### src/rtl/muldiv_pkg.sv
// rtl/muldiv_pkg.sv - shared op/state types for the iterative multiply/divide sequencer
package muldiv_pkg;

  localparam int DEFAULT_WIDTH = 32;
  localparam int ITER_W        = $clog2(DEFAULT_WIDTH + 1);

  typedef enum logic [1:0] {
    OP_MULT  = 2'b00,
    OP_MULTU = 2'b01,
    OP_DIV   = 2'b10,
    OP_DIVU  = 2'b11
  } op_e;

  typedef enum logic [1:0] {
    IDLE,
    RUN,
    FIX,
    DONE
  } state_e;

  function automatic logic op_is_div(op_e op);
    return op[1];
  endfunction

  function automatic logic op_is_signed(op_e op);
    return !op[0];
  endfunction

endpackage

### src/rtl/muldiv_sequencer_if.sv
// rtl/muldiv_sequencer_if.sv - core <-> multiply/divide sequencer signal bundle
interface muldiv_sequencer_if #(parameter int WIDTH = 32);
  import muldiv_pkg::*;

  logic             start;
  op_e              op;
  logic [WIDTH-1:0] rs_data;
  logic [WIDTH-1:0] rt_data;
  logic             flush;
  logic             hi_we;
  logic             lo_we;
  logic [WIDTH-1:0] wdata;
  logic             busy;
  logic             done;
  logic             div_zero;
  logic [WIDTH-1:0] hi;
  logic [WIDTH-1:0] lo;

  modport master (
    output start, op, rs_data, rt_data, flush, hi_we, lo_we, wdata,
    input  busy, done, div_zero, hi, lo
  );

  modport slave (
    input  start, op, rs_data, rt_data, flush, hi_we, lo_we, wdata,
    output busy, done, div_zero, hi, lo
  );

endinterface

### src/rtl/muldiv_step_unit.sv
// rtl/muldiv_step_unit.sv - one radix-2 shift-add (mult) or restoring shift-subtract (div) step
module muldiv_step_unit #(
  parameter int WIDTH = 32
) (
  input  logic             is_div,
  input  logic [WIDTH-1:0] acc,
  input  logic [WIDTH-1:0] q,
  input  logic [WIDTH-1:0] b,
  output logic [WIDTH-1:0] acc_nxt,
  output logic [WIDTH-1:0] q_nxt
);

  logic [WIDTH:0]   sum;
  logic [WIDTH:0]   shifted;
  logic [WIDTH-1:0] diff;
  logic             ge;

  // Mult: {acc,q} >>= 1 after adding b on q[0]; div: shift dividend bit into acc, subtract if it fits
  always_comb begin
    sum     = {1'b0, acc} + (q[0] ? {1'b0, b} : {(WIDTH+1){1'b0}});
    shifted = {acc, q[WIDTH-1]};
    ge      = (shifted >= {1'b0, b});
    // when ge holds the true difference is below b, so WIDTH bits are enough
    diff    = shifted[WIDTH-1:0] - b;
    if (is_div) begin
      acc_nxt = ge ? diff : shifted[WIDTH-1:0];
      q_nxt   = {q[WIDTH-2:0], ge};
    end else begin
      acc_nxt = sum[WIDTH:1];
      q_nxt   = {sum[0], q[WIDTH-1:1]};
    end
  end

endmodule

### src/rtl/muldiv_sequencer.sv
// rtl/muldiv_sequencer.sv - iterative MULT/MULTU/DIV/DIVU controller owning HI/LO; option MULDIV_EARLY_OUT_EN
import muldiv_pkg::*;

module muldiv_sequencer #(
  parameter int WIDTH = 32
) (
  input  logic               clk,
  input  logic               rst_n,
  muldiv_sequencer_if.slave  bus
);

  localparam int             CNT_W = $clog2(WIDTH + 1);
  localparam logic [CNT_W-1:0] LAST = CNT_W'(WIDTH - 1);

  state_e             state, state_nxt;
  op_e                op_q;
  logic [WIDTH-1:0]   acc, q, b;
  logic [CNT_W-1:0]   cnt;
  logic               neg_res, neg_rem;
  logic [WIDTH-1:0]   acc_nxt, q_nxt;
  logic [WIDTH-1:0]   abs_rs, abs_rt;
  logic [WIDTH-1:0]   fix_hi, fix_lo;
  logic [2*WIDTH-1:0] prod;
  logic [WIDTH-1:0]   hi_q, lo_q;
  logic               div_zero_q;
  logic               sgn, accept, run_last, busy;
`ifdef MULDIV_EARLY_OUT_EN
  logic [WIDTH-1:0]   mrem;
`endif

  muldiv_step_unit #(.WIDTH(WIDTH)) u_step (
    .is_div  (op_is_div(op_q)),
    .acc     (acc),
    .q       (q),
    .b       (b),
    .acc_nxt (acc_nxt),
    .q_nxt   (q_nxt)
  );

  // Operand magnitudes and launch qualification; flush always wins over start
  always_comb begin
    sgn    = op_is_signed(bus.op);
    abs_rs = (sgn && bus.rs_data[WIDTH-1]) ? -bus.rs_data : bus.rs_data;
    abs_rt = (sgn && bus.rt_data[WIDTH-1]) ? -bus.rt_data : bus.rt_data;
    accept = ((state == IDLE) || (state == DONE)) && bus.start && !bus.flush;
    run_last = (cnt == LAST);
`ifdef MULDIV_EARLY_OUT_EN
    // the step in flight consumes mrem[0]; stop once nothing above it remains
    if (!op_is_div(op_q) && ((mrem >> 1) == '0)) run_last = 1'b1;
`endif
  end

  // FSM state register
  always_ff @(posedge clk or negedge rst_n) begin
    if (!rst_n) state <= IDLE;
    else        state <= state_nxt;
  end

  // FSM next state and status outputs
  always_comb begin
    state_nxt = state;
    busy      = (state == RUN) || (state == FIX);
    unique case (state)
      IDLE:    if (accept) state_nxt = RUN;
      RUN:     if (run_last) state_nxt = FIX;
      FIX:     state_nxt = DONE;
      DONE:    state_nxt = accept ? RUN : IDLE;
      default: state_nxt = IDLE;
    endcase
    if (bus.flush) state_nxt = IDLE;
  end

  // Sign correction of the raw magnitude results
  always_comb begin
    prod = {acc, q};
`ifdef MULDIV_EARLY_OUT_EN
    // an early exit leaves the product high by the number of skipped steps
    prod = prod >> (CNT_W'(WIDTH) - cnt);
`endif
    if (neg_res) prod = -prod;
    fix_hi = neg_rem ? -acc : acc;
    fix_lo = neg_res ? -q : q;
    if (b == '0) fix_lo = '1;
  end

  // Operand capture at launch, one iteration per RUN cycle
  always_ff @(posedge clk or negedge rst_n) begin
    if (!rst_n) begin
      op_q    <= OP_MULT;
      acc     <= '0;
      q       <= '0;
      b       <= '0;
      cnt     <= '0;
      neg_res <= 1'b0;
      neg_rem <= 1'b0;
`ifdef MULDIV_EARLY_OUT_EN
      mrem    <= '0;
`endif
    end else if (accept) begin
      op_q    <= bus.op;
      acc     <= '0;
      cnt     <= '0;
      neg_res <= sgn & (bus.rs_data[WIDTH-1] ^ bus.rt_data[WIDTH-1]);
      neg_rem <= sgn & bus.rs_data[WIDTH-1];
      q       <= op_is_div(bus.op) ? abs_rs : abs_rt;
      b       <= op_is_div(bus.op) ? abs_rt : abs_rs;
`ifdef MULDIV_EARLY_OUT_EN
      mrem    <= abs_rt;
`endif
    end else if (state == RUN) begin
      acc <= acc_nxt;
      q   <= q_nxt;
      cnt <= cnt + 1'b1;
`ifdef MULDIV_EARLY_OUT_EN
      mrem <= mrem >> 1;
`endif
    end
  end

  // HI/LO and div_zero: result writeback on DONE entry, MTHI/MTLO only while idle
  always_ff @(posedge clk or negedge rst_n) begin
    if (!rst_n) begin
      hi_q       <= '0;
      lo_q       <= '0;
      div_zero_q <= 1'b0;
    end else if ((state == FIX) && !bus.flush) begin
      hi_q       <= op_is_div(op_q) ? fix_hi : prod[2*WIDTH-1:WIDTH];
      lo_q       <= op_is_div(op_q) ? fix_lo : prod[WIDTH-1:0];
      div_zero_q <= op_is_div(op_q) && (b == '0);
    end else begin
      if (accept) div_zero_q <= 1'b0;
      if (!busy && bus.hi_we) hi_q <= bus.wdata;
      if (!busy && bus.lo_we) lo_q <= bus.wdata;
    end
  end

  assign bus.busy     = busy;
  assign bus.done     = (state == DONE);
  assign bus.div_zero = div_zero_q;
  assign bus.hi       = hi_q;
  assign bus.lo       = lo_q;

endmodule

### src/flat_wrapper.sv
// flat-port wrapper written by rule: the top's interface ports become plain ports
module muldiv_sequencer_flat 
#(
  parameter int WIDTH = 32
)
  (clk, rst_n, bus_start, bus_op, bus_rs_data, bus_rt_data, bus_flush, bus_hi_we, bus_lo_we, bus_wdata, bus_busy, bus_done, bus_div_zero, bus_hi, bus_lo);
  muldiv_sequencer_if #(.WIDTH(WIDTH)) bus_i ();
  input  logic clk;
  input  logic rst_n;
  input wire logic [$bits(bus_i.start)-1:0] bus_start;
  input wire logic [$bits(bus_i.op)-1:0] bus_op;
  input wire logic [$bits(bus_i.rs_data)-1:0] bus_rs_data;
  input wire logic [$bits(bus_i.rt_data)-1:0] bus_rt_data;
  input wire logic [$bits(bus_i.flush)-1:0] bus_flush;
  input wire logic [$bits(bus_i.hi_we)-1:0] bus_hi_we;
  input wire logic [$bits(bus_i.lo_we)-1:0] bus_lo_we;
  input wire logic [$bits(bus_i.wdata)-1:0] bus_wdata;
  output wire logic [$bits(bus_i.busy)-1:0] bus_busy;
  output wire logic [$bits(bus_i.done)-1:0] bus_done;
  output wire logic [$bits(bus_i.div_zero)-1:0] bus_div_zero;
  output wire logic [$bits(bus_i.hi)-1:0] bus_hi;
  output wire logic [$bits(bus_i.lo)-1:0] bus_lo;
  assign bus_i.start = bus_start;
  assign bus_i.op = bus_op;
  assign bus_i.rs_data = bus_rs_data;
  assign bus_i.rt_data = bus_rt_data;
  assign bus_i.flush = bus_flush;
  assign bus_i.hi_we = bus_hi_we;
  assign bus_i.lo_we = bus_lo_we;
  assign bus_i.wdata = bus_wdata;
  assign bus_busy = bus_i.busy;
  assign bus_done = bus_i.done;
  assign bus_div_zero = bus_i.div_zero;
  assign bus_hi = bus_i.hi;
  assign bus_lo = bus_i.lo;
  muldiv_sequencer #(.WIDTH(WIDTH)) u_core (.clk(clk), .rst_n(rst_n), .bus(bus_i));
endmodule
### config.mk
export PLATFORM = asap7
export DESIGN_NAME = muldiv_sequencer_flat
export DESIGN_NICKNAME = d
export VERILOG_FILES = /design/src/rtl/muldiv_pkg.sv /design/src/rtl/muldiv_sequencer_if.sv /design/src/rtl/muldiv_step_unit.sv /design/src/rtl/muldiv_sequencer.sv /design/src/flat_wrapper.sv
export SDC_FILE = /design/constraint.sdc
export NUM_CORES = 1
export LEC_CHECK = 0
export BUFFER_PORTS_ARGS = -buffer_cell BUFx2_ASAP7_75t_R
export CORE_MARGIN = 1.5
export CORE_UTILIZATION = 62
export CORNER = TC
export CTS_CLUSTER_DIAMETER = 50
export CTS_CLUSTER_SIZE = 30
export DETAILED_ROUTE_END_ITERATION = 8
export GPL_ROUTABILITY_DRIVEN = 1
export PLACE_DENSITY_LB_ADDON = 0.05
export REMOVE_ABC_BUFFERS = 1
export SLEW_MARGIN = 20
export SYNTH_ARGS = -nofsm -noshare
export SYNTH_HDL_FRONTEND = slang
export SYNTH_SLANG_ARGS = --single-unit
### constraint.sdc
# times in ps, capacitances in fF
create_clock -name clk -period 720 [get_ports clk]
set_clock_uncertainty 15 [all_clocks]
set_input_delay 108 -clock clk [delete_from_list [all_inputs] [get_ports clk]]
set_output_delay 108 -clock clk [all_outputs]
set_load 1 [all_outputs]
==> reports/qor.yml, run 1 <==
placement:
  place_area_um2: 306
  portBuffers: 170
  dpl_worst_slack_ps: 136
  gp_congestion: 0.667
  dp_hpwl_um: 6640
  numPlacedInstances: 2741
worst_setup_path:
  cp_data_required_time_ps: 779
  crit_path_end_kind: "flip-flop"
  ff2ff_setup_slack_ps: 115
  crit_chain: "BUFx10, OR2x2, XNOR2x2, OA33x2, OR3x1, NAND2x1, NOR2x1, AO21x1, OR2x2, XNOR2x2, AO222x2"
  critPathArrivalTime_ps: 664
  r2r_cells: 11
  path_max_fanout: 88
  critPathKind: "flip-flop to flip-flop"
  reg2reg_to: "u_core.acc[29]"
  slowest_stage: "DFFASRHQNx1"
  max_stage_delay_ps: 95
  crit_path_start_kind: "flip-flop"
  r2r-start: "u_core.q[0]"
sta:
  hold_ws_ps: 19.4
  max_freq_mhz: 1650
  fin_crit_sh_pct: 84.0
  slew_violations: 0
  setup_viol: 0
  finalCriticalPeriod_ps: 605
  rsz0062_at_grt: "false"
  slew_headroom_pct: 4.28
  finalHoldViolations: 0
  fin_ws_ps: 115
  max_slew.worst_pin.slew_ps: 306
layout:
  final_common_cell: "XNOR2x2"
  n_antenna_cell: 0
  final_cells: 2773
  nNetsFinal: 2708
  design_area_um2: 315
  drive_above_1_share_pct: 42.0
  n_fill_cell: 2498
  layout_common_cells: "XNOR2x2 (238), AO21x1 (223), INVx1 (186)"
  syn_to_final_growth_pct: 8.12
synthesis:
  syn-instance-count: 2391
  synth.area.top_cells: "DFFASRHQNx1 (22%), XNOR2x2 (13%), AO21x1 (6.7%)"
  ys_seq_area_share_pct: 22.4
  synth_compound_area_share_pct: 29.1
  synth_top_area_share_pct: 22.4
  synth_top_area_cell: "DFFASRHQNx1"
  synth_xor_area_share_pct: 14.4
  netlist_area_um2: 291
  synthArstFlopShare_pct: 100
  synth_comb_area_leader: "compound AO/OA/AOI/OAI gates"
  yosys.cell_types.count: 42
  synth_ff_type: "DFFASRHQNx1"
  ys_warn_count: 1
  synth.ff_latch_count: 172
  synthAdderAreaFrac_pct: 1.72
  avgSynthCellArea_um2: 0.122
  synthSimpleGateAreaFrac_pct: 24.9
die:
  num_rows: 79
  pin_count: 171
  die_h_um: 24.7
  fp.coreArea_um2: 462
  die_area_um2: 609
  fp.dieW_um: 24.7
  start_util_pct: 63.1
hold_path:
  hold_depth: 2
  hp-class: "input pin to flip-flop"
  hp-start: "bus_flush"
  hold_end: "u_core.state[1]"
grt:
  gr-total-overflow: 0
  grt_max_degree: 89
  track_usage_pct: 16.5
  grt_pass1_vias: 21062
  grt_pass1_wl_um: 12600
clocking:
  htree_levels: 4
  cts_sinks: 172
  cts_root_buf: "BUFx8"
  cts_inserted_buffers: 17
  postCtsSetupBuffers: 0
  cts_hold_buf: 0
  clkTransAtPathRegs_ps: 16
  cts_resized: 0
  clkLatencyLatePin_ps: 92
  cts_tree: "built"
  cts_max_path_buffers: 2
power_and_ir_drop:
  p_leak_nw: 233
  ir_drop_v: 0.00412
  power.total_mw: 2.52
  power_density_nw_per_um2: 8010
routing:
  routed_wl_um: 8660
  dr.pass1.iters: 6
  post_drt_wl_per_cell_um: 3.12
  vias: 25053
  first_iter_violations: 803
  drt_drc_violations_left: 0
  antenna_left: 0
  detail_route.vias_per_cell: 9.03
run_status:
  status: "completed"
run:
  cap_violations: 0
==> state kept, by name, summed over array words and instances (netlist names) <==
register,flops
u_core.acc,32
u_core.b,32
u_core.bus.hi,32
u_core.bus.lo,32
u_core.q,32
u_core.cnt,6
u_core.state,2
u_core.bus.div_zero,1
u_core.neg_rem,1
u_core.neg_res,1
u_core.op_q,1
==> cells by family after synthesis <==
logic type,count (synthesis)
other,1
adder cells (fa/ha/maj),37
XOR/XNOR,261
AO/OA/AOI/OAI,753
flip-flops,172
AND/OR/NAND/NOR,790
buffers and inverters,377
==> cell type report <==
class | instances | area, µm² | share of cell area [%]
repair buffers | 210 | 16.2 | 5.13
inverters | 188 | 8.25 | 2.62
flip-flops and latches | 172 | 65.2 | 20.7
tie cells | 172 | 7.52 | 2.39
multi-input cells | 1841 | 204 | 64.8
clock buffers | 20 | 5.89 | 1.87
clock inverters | 12 | 3.30 | 1.05
well taps | 158 | 4.61 | 1.46
==> Yosys cell counts (4+ instances only) <==
cell	instances
AND2x2	153
AND3x1	86
AND4x1	45
AND5x1	27
AO211x2	8
AO21x1	223
AO221x1	29
AO222x2	5
AO22x1	15
AO32x1	25
AOI211x1	4
AOI21x1	81
AOI22x1	11
BUFx2	189
DFFASRHQNx1	172
INVx1	187
MAJx2	35
NAND2x1	162
NAND3x1	7
NOR2x1	77
NOR3x1	8
OA211x2	132
OA21x2	148
OA222x2	5
OA22x2	8
OA31x2	14
OAI21x1	27
OAI22x1	10
OR2x2	82
OR3x1	98
OR4x1	34
OR5x1	11
XNOR2x2	238
XOR2x2	20
==> layer usage <==
| metal | wire length, µm | track usage [%] | vias to the layer above | share of wire [%] |
|---|---|---|---|---|
| M3 | 4120 | 32.5 | 2599 | 48 |
| M6 | 3 | 0 | 4 | 0.035 |
| M1 | - | - | 8666 | - |
| M2 | 2840 | 38.4 | 13569 | 33 |
| M5 | 203 | 2.92 | 10 | 2.3 |
| M4 | 1480 | 6.78 | 205 | 17 |
| M7 | 7 | 0.0639 | - | 0.081 |
==> worst max-delay path, delay by kind of cell (launching register included) <==
family                    cells  cell delay, ps
DFF                           1              95
AOI/OAI and AO/OA             3             107
and+or+nand+nor               5             168
xor gates and xnor gates      2              65
buffers and inverters         1              50
==> power by group <==
part	internal, mW	switching [mW]
Combinational	0.883	0.806
Sequential	0.337	0.162
Clock	0.188	0.148
Total	1.41	1.12
==> worst max-delay path by stage <==
stage / startpoint / endpoint / slack [ps] / cells past startpoint
5_1_grt: u_core.state[0] / u_core.q[2] / 122 / 9
3_5_place_dp: bus_rt_data[0] / u_core.b[30] / 136 / 11
6_report: u_core.q[0] / u_core.acc[29] / 115 / 11
4_1_cts: u_core.acc[8] / u_core.acc[27] / 149 / 10
2_1_floorplan: u_core.q[0] / u_core.acc[29] / -164 / 10
3_3_place_gp: bus_rt_data[0] / u_core.b[30] / 145 / 11
==> per-stage QoR <==
stage                     util, %  setup TNS [ps]
final                        68.2               0
after global routing         68.2               0
after CTS                    68.2               0
after detailed placement     66.2               0
after global placement       66.2               0
after floorplan                 -           -4423
Power figures use the tool's default switching activity.
==> run 2: changes to the inputs <==
--- a/config.mk
+++ b/config.mk
@@ -7,7 +7,7 @@
 export LEC_CHECK = 0
 export BUFFER_PORTS_ARGS = -buffer_cell BUFx2_ASAP7_75t_R
 export CORE_MARGIN = 1.5
-export CORE_UTILIZATION = 62
+export CORE_UTILIZATION = 56
 export CORNER = TC
 export CTS_CLUSTER_DIAMETER = 50
 export CTS_CLUSTER_SIZE = 30
==> constraint.sdc (replaced) <==
# times in ps, capacitances in fF
create_clock -name clk -period 545 [get_ports clk]
set_clock_uncertainty 15 [all_clocks]
set_input_delay 81.75 -clock clk [delete_from_list [all_inputs] [get_ports clk]]
set_output_delay 81.75 -clock clk [all_outputs]
set_load 1 [all_outputs]
==> run 2 against run 1 <==
Against the previous run:
- the flow now finishes with violations (setup timing)
- clock power rose by 28%
- final cell count is 3.0% higher
- maximum frequency is 10% higher
- core utilization shrank 6.1 points
- worst hold slack lost 8.4 ps
- critical path type unchanged
- largest cell class unchanged
==> reports/qor.yml, run 2 (synthesized netlist as in run 1, its figures left out) <==
sta:
  setup_viol: 1  # was 0
  slew_violations: 0  # unchanged
  max_slew.worst_pin.slew_ps: 238  # was 306 ps
  finalCriticalPeriod_ps: 549  # was 605 ps
  fin_crit_sh_pct: 101  # was 84.0%
  max_freq_mhz: 1820  # was 1650 MHz
  rsz0062_at_grt: "false"  # unchanged
  finalHoldViolations: 0  # unchanged
  slew_headroom_pct: 25.7  # was 4.28%
  fin_ws_ps: -4.05  # was 115 ps
clocking:
  cts_root_buf: "BUFx8"  # unchanged
  clkTransAtPathRegs_ps: 15  # was 16 ps
  cts_sinks: 172  # unchanged
  postCtsSetupBuffers: 0  # unchanged
  cts_max_path_buffers: 2  # unchanged
  cts_tree: "built"  # unchanged
  cts_inserted_buffers: 17  # unchanged
  htree_levels: 4  # unchanged
  clkLatencyLatePin_ps: 86  # was 92 ps
placement:
  portBuffers: 170  # unchanged
  dpl_worst_slack_ps: -9.18  # was 136 ps
  gp_congestion: 0.653  # was 0.667
  dp_hpwl_um: 6990  # was 6640 µm
grt:
  grt_pass1_wl_um: 13000  # was 12600 µm
  track_usage_pct: 15.8  # was 16.5%
  grt_max_degree: 100  # was 89
  grt_pass1_vias: 21679  # was 21062
  gr-total-overflow: 0  # unchanged
worst_setup_path:
  path_max_fanout: 64  # was 88
  crit_path_start_kind: "flip-flop"  # unchanged
  r2r_cells: 11  # unchanged
  cp_data_required_time_ps: 604  # was 779 ps
  reg2reg_to: "u_core.acc[29]"  # unchanged
  r2r-start: "u_core.q[0]"  # unchanged
  crit_path_end_kind: "flip-flop"  # unchanged
  critPathKind: "flip-flop to flip-flop"  # unchanged
  crit_end: "u_core.acc[29]"  # unchanged
  ff2ff_setup_slack_ps: -4  # was 115 ps
  startpoint: "u_core.q[0]"  # unchanged
  critPathArrivalTime_ps: 608  # was 664 ps
die:
  die_area_um2: 666  # was 609 µm²
  fp.dieW_um: 25.8  # was 24.7 µm
  start_util_pct: 56.4  # was 63.1%
  num_rows: 84  # was 79
  pin_count: 171  # unchanged
  die_h_um: 25.8  # was 24.7 µm
  fp.coreArea_um2: 517  # was 462 µm²
routing:
  post_drt_wl_per_cell_um: 3.16  # was 3.12 µm
  dr.pass1.iters: 4  # was 6
  routed_wl_um: 9030  # was 8660 µm
  first_iter_violations: 542  # was 803
  antenna_left: 0  # unchanged
  drt_drc_violations_left: 0  # unchanged
  detail_route.vias_per_cell: 8.96  # was 9.03
  vias: 25601  # was 25053
layout:
  n_fill_cell: 2873  # was 2498
  utilization_pct: 62.1  # was 68.2%
  nNetsFinal: 2782  # was 2708
  layout_common_cells: "XNOR2x2 (238), AO21x1 (223), INVx1 (186)"  # unchanged
  final_common_cell: "XNOR2x2"  # unchanged
  n_antenna_cell: 0  # unchanged
  drive_above_1_share_pct: 43.6  # was 42.0%
  syn_to_final_growth_pct: 10.1  # was 8.12%
power_and_ir_drop:
  ir_drop_v: 0.00387  # was 0.00412 V
  power.total_mw: 3.39  # was 2.52 mW
  power_density_nw_per_um2: 10600  # was 8010 nW/µm²
  p_leak_nw: 242  # was 233 nW
run:
  cap_violations: 0  # unchanged
run_status:
  status: "finished with violations"  # was completed
  violations: "setup timing"
hold_path:
  hp-class: "input pin to asynchronous set/reset pin"  # was input pin to flip-flop
run 2: worst max-delay path, stage by stage (launching register included):
cell and delay [ps]:
DFFASRHQNx1 82, BUFx10 45, BUFx3 67, NOR2x1 19, XNOR2x2 50, AND2x2 31, AOI22x1 19, AND3x1 26
OA211x2 30, OR2x2 22, XNOR2x2 33, AO222x2 41
run 2: cell type report:
cell class                      instances  area (µm²)  area share, %
Clock buffer                           19        5.69           1.77
Clock inverter                         13        2.33          0.727
Inverter                              188        8.25           2.57
Multi-Input combinational cell       1841         204           63.6
Sequential cell                       172        65.2           20.3
Tap cell                              168        4.90           1.53
Tie cell                              172        7.52           2.34
Timing Repair Buffer                  284        22.9           7.14
run 2: worst min-delay path by stage:
stage / startpoint / end / slack (ps) / cells after the start
after global routing: bus_wdata[4] / u_core.bus.lo[4] / 6 / 2
after floorplan: u_core.bus.lo[21] / u_core.bus.lo[21] / 40 / 1
after global placement: u_core.bus.lo[27] / u_core.bus.lo[27] / 43 / 1
after CTS: bus_wdata[4] / u_core.bus.lo[4] / 8 / 2
after detailed placement: u_core.bus.lo[7] / u_core.bus.lo[7] / 43 / 1
final: rst_n / u_core.bus.lo[2] / 11 / 1
run 2: timing repair:
| item | in CTS | in global routing |
|---|---|---|
| hold buffers | 2 | 0 |
| gates resized for setup | 0 | 0 |
| hold endpoints to repair | 2 | 0 |
run 2: report_power, final:
| group | leakage [nW] | total [mW] | internal (mW) | switching (mW) |
|---|---|---|---|---|
| clock network | 10.9 | 0.430 | 0.238 | 0.192 |
| logic | 201 | 2.39 | 1.22 | 1.17 |
| registers | 30.0 | 0.574 | 0.445 | 0.129 |
| total | 242 | 3.39 | 1.90 | 1.49 |
run 2: metal layers:
| layer | track usage (%) | vias up | wire length (µm) |
|---|---|---|---|
| M1 | - | 8811 | - |
| M2 | 37.7 | 14143 | 3200 |
| M3 | 30.2 | 2411 | 4140 |
| M4 | 5.63 | 232 | 1390 |
| M5 | 3.75 | 4 | 301 |
| M6 | 0 | 0 | 4 |
| M7 | 0 | - | 0 |
run 2: through the flow:
stage               area, µm²  cells  hold WS [ps]  TNS (ps)
detailed placement        313   2823          42.6     -9.18
global placement          313   2823          42.8     -6.68
floorplan                 285   2373          40.2    -22440
finish                    321   2857          11.0     -4.05
CTS                       321   2857          7.77         0
global route              321   2857          5.79         0
==> run 3: changes to the inputs <==
--- a/config.mk
+++ b/config.mk
@@ -5,7 +5,7 @@
 export SDC_FILE = /design/constraint.sdc
 export NUM_CORES = 1
 export LEC_CHECK = 0
-export BUFFER_PORTS_ARGS = -buffer_cell BUFx2_ASAP7_75t_R
+export BUFFER_PORTS_ARGS = -buffer_cell BUFx3_ASAP7_75t_R
 export CORE_MARGIN = 1.5
 export CORE_UTILIZATION = 56
 export CORNER = TC
==> run 3 against run 2 <==
Against the previous run:
- the flow now finishes without violations
- routed wire length decreased by 0.22%
- via count decreased by 1.3%
- power increased by 0.21%
- combinational power about the same
- critical path type unchanged
- largest cell class unchanged
==> reports/qor.yml, run 3 (synthesized netlist as in run 1, its figures left out) <==
placement:
  portBuffers: 170  # unchanged
  dp_hpwl_um: 7040  # was 6990 µm
  gp_congestion: 0.644  # was 0.653
  dpl_worst_slack_ps: -4.76  # was -9.18 ps
  place_area_um2: 316  # was 313 µm²
sta:
  slew_headroom_pct: 25.9  # was 25.7%
  fin_crit_sh_pct: 98.0  # was 101%
  hold_ws_ps: 10.1  # was 11.0 ps
  setup_tns_ps: 0  # was -4.05 ps
  slew_violations: 0  # unchanged
  max_slew.worst_pin.slew_ps: 237  # was 238 ps
  fin_ws_ps: 10.9  # was -4.05 ps
  finalCriticalPeriod_ps: 534  # was 549 ps
  finalHoldViolations: 0  # unchanged
  max_freq_mhz: 1870  # was 1820 MHz
  rsz0062_at_grt: "false"  # unchanged
  setup_viol: 0  # was 1
routing:
  drt_drc_violations_left: 0  # unchanged
  vias: 25269  # was 25601
  antenna_left: 0  # unchanged
  post_drt_wl_per_cell_um: 3.15  # was 3.16 µm
  dr.pass1.iters: 6  # was 4
  detail_route.vias_per_cell: 8.83  # was 8.96
  routed_wl_um: 9010  # was 9030 µm
  first_iter_violations: 692  # was 542
worst_setup_path:
  critPathArrivalTime_ps: 593  # was 608 ps
  crit_path_start_kind: "flip-flop"  # unchanged
  path_max_fanout: 59  # was 64
  critPathKind: "flip-flop to flip-flop"  # unchanged
  crit_path_end_kind: "flip-flop"  # unchanged
  cp_data_required_time_ps: 604  # about the same
grt:
  gr-total-overflow: 0  # unchanged
  track_usage_pct: 15.8  # about the same
  grt_pass1_vias: 21207  # was 21679
  grt_pass1_wl_um: 13000  # about the same
  grt_max_degree: 85  # was 100
die:
  start_util_pct: 56.4  # unchanged
  pin_count: 171  # unchanged
  fp.dieW_um: 25.8  # unchanged
  num_rows: 84  # unchanged
  fp.coreArea_um2: 517  # unchanged
  die_area_um2: 666  # unchanged
  die_h_um: 25.8  # unchanged
clocking:
  cts_tree: "built"  # unchanged
  htree_levels: 4  # unchanged
  clkLatencyLatePin_ps: 86  # about the same
  cts_sinks: 172  # unchanged
  cts_max_path_buffers: 2  # unchanged
  cts_resized: 0  # unchanged
  cts_inserted_buffers: 17  # unchanged
  cts_root_buf: "BUFx8"  # unchanged
  clkTransAtPathRegs_ps: 14  # was 15 ps
layout:
  layout_common_cells: "BUFx3 (280), XNOR2x2 (238), AO21x1 (223)"  # was XNOR2x2 (238), AO21x1 (223), INVx1 (186)
  syn_to_final_growth_pct: 11.1  # was 10.1%
  n_antenna_cell: 0  # unchanged
  nNetsFinal: 2788  # was 2782
  final_common_cell: "BUFx3"  # was XNOR2x2
  design_area_um2: 324  # was 321 µm²
  drive_above_1_share_pct: 43.7  # was 43.6%
power_and_ir_drop:
  power_density_nw_per_um2: 10500  # was 10600 nW/µm²
  power.total_mw: 3.40  # was 3.39 mW
  ir_drop_v: 0.00386  # was 0.00387 V
  p_leak_nw: 248  # was 242 nW
run:
  cap_violations: 0  # unchanged
hold_path:
  hp-class: "input pin to flip-flop"  # was input pin to asynchronous set/reset pin
run_status:
  status: "completed"  # was finished with violations
==> run 3: cell types whose count changed in the layout (fill, tap and decap cells not counted), sizes merged <==
cell	delta
BUF	+5
CKINVDC	+1
==> run 3: worst paths after layout <==
check                                  startpoint                 to  slack, ps  cells past startpoint
worst max-delay path                  u_core.q[0]     u_core.acc[29]         11                     11
worst min-delay path                 bus_wdata[4]   u_core.bus.lo[4]         10                      2
worst max register to register        u_core.q[0]     u_core.acc[29]         11                     11
worst min register to register  u_core.bus.lo[13]  u_core.bus.lo[13]         43                      1
max in group asynchronous                   rst_n       u_core.b[23]        304                      3
min in group asynchronous                   rst_n  u_core.bus.lo[13]         13                      2
==> run 3: layout make-up <==
type / instances / area, µm²
Clock buffer: 18 / 5.48
Clock inverter: 14 / 2.57
Fill cell: 2892 / 193
Inverter: 188 / 8.25
Multi-Input combinational cell: 1841 / 204
Sequential cell: 172 / 65.2
Tap cell: 168 / 4.90
Tie cell: 172 / 7.52
Timing Repair Buffer: 290 / 25.8
==> run 3: worst max-delay path: stages (launching register included) <==
cell and delay (ps):
DFFASRHQNx1 79, BUFx10 41, OR2x2 54, XNOR2x2 39
OA33x2 37, OR3x1 38, NAND2x1 23, NOR2x1 16
AO21x1 28, OR2x2 26, XNOR2x2 25, AO222x2 41
==> run 3: stage by stage <==
step,util [%],cells
6_report,62.7,2863
5_1_grt,62.7,2863
4_1_cts,62.6,2861
3_5_place_dp,61.1,2828
3_3_place_gp,61.1,2828
2_1_floorplan,-,2373
==> run 3: layer usage <==
metal | global-route usage [%] | vias up | wire length [µm]
M7 | 0 | - | 0
M6 | 0 | 0 | 0
M5 | 2.86 | 2 | 208
M4 | 5.62 | 187 | 1370
M3 | 30.6 | 2276 | 4230
M2 | 38.0 | 13981 | 3190
M1 | - | 8823 | -
==> run 3: repair_timing <==
action | in CTS | in global routing
setup endpoints to repair | 0 | 0
hold buffers | 1 | 2
setup buffers | 0 | 0
hold endpoints to repair | 1 | 3
==> run 3: power by group <==
part           total, mW  internal, mW  switching (mW)
Sequential         0.570         0.445           0.125
Combinational       2.41          1.23            1.17
Clock              0.424         0.230           0.193
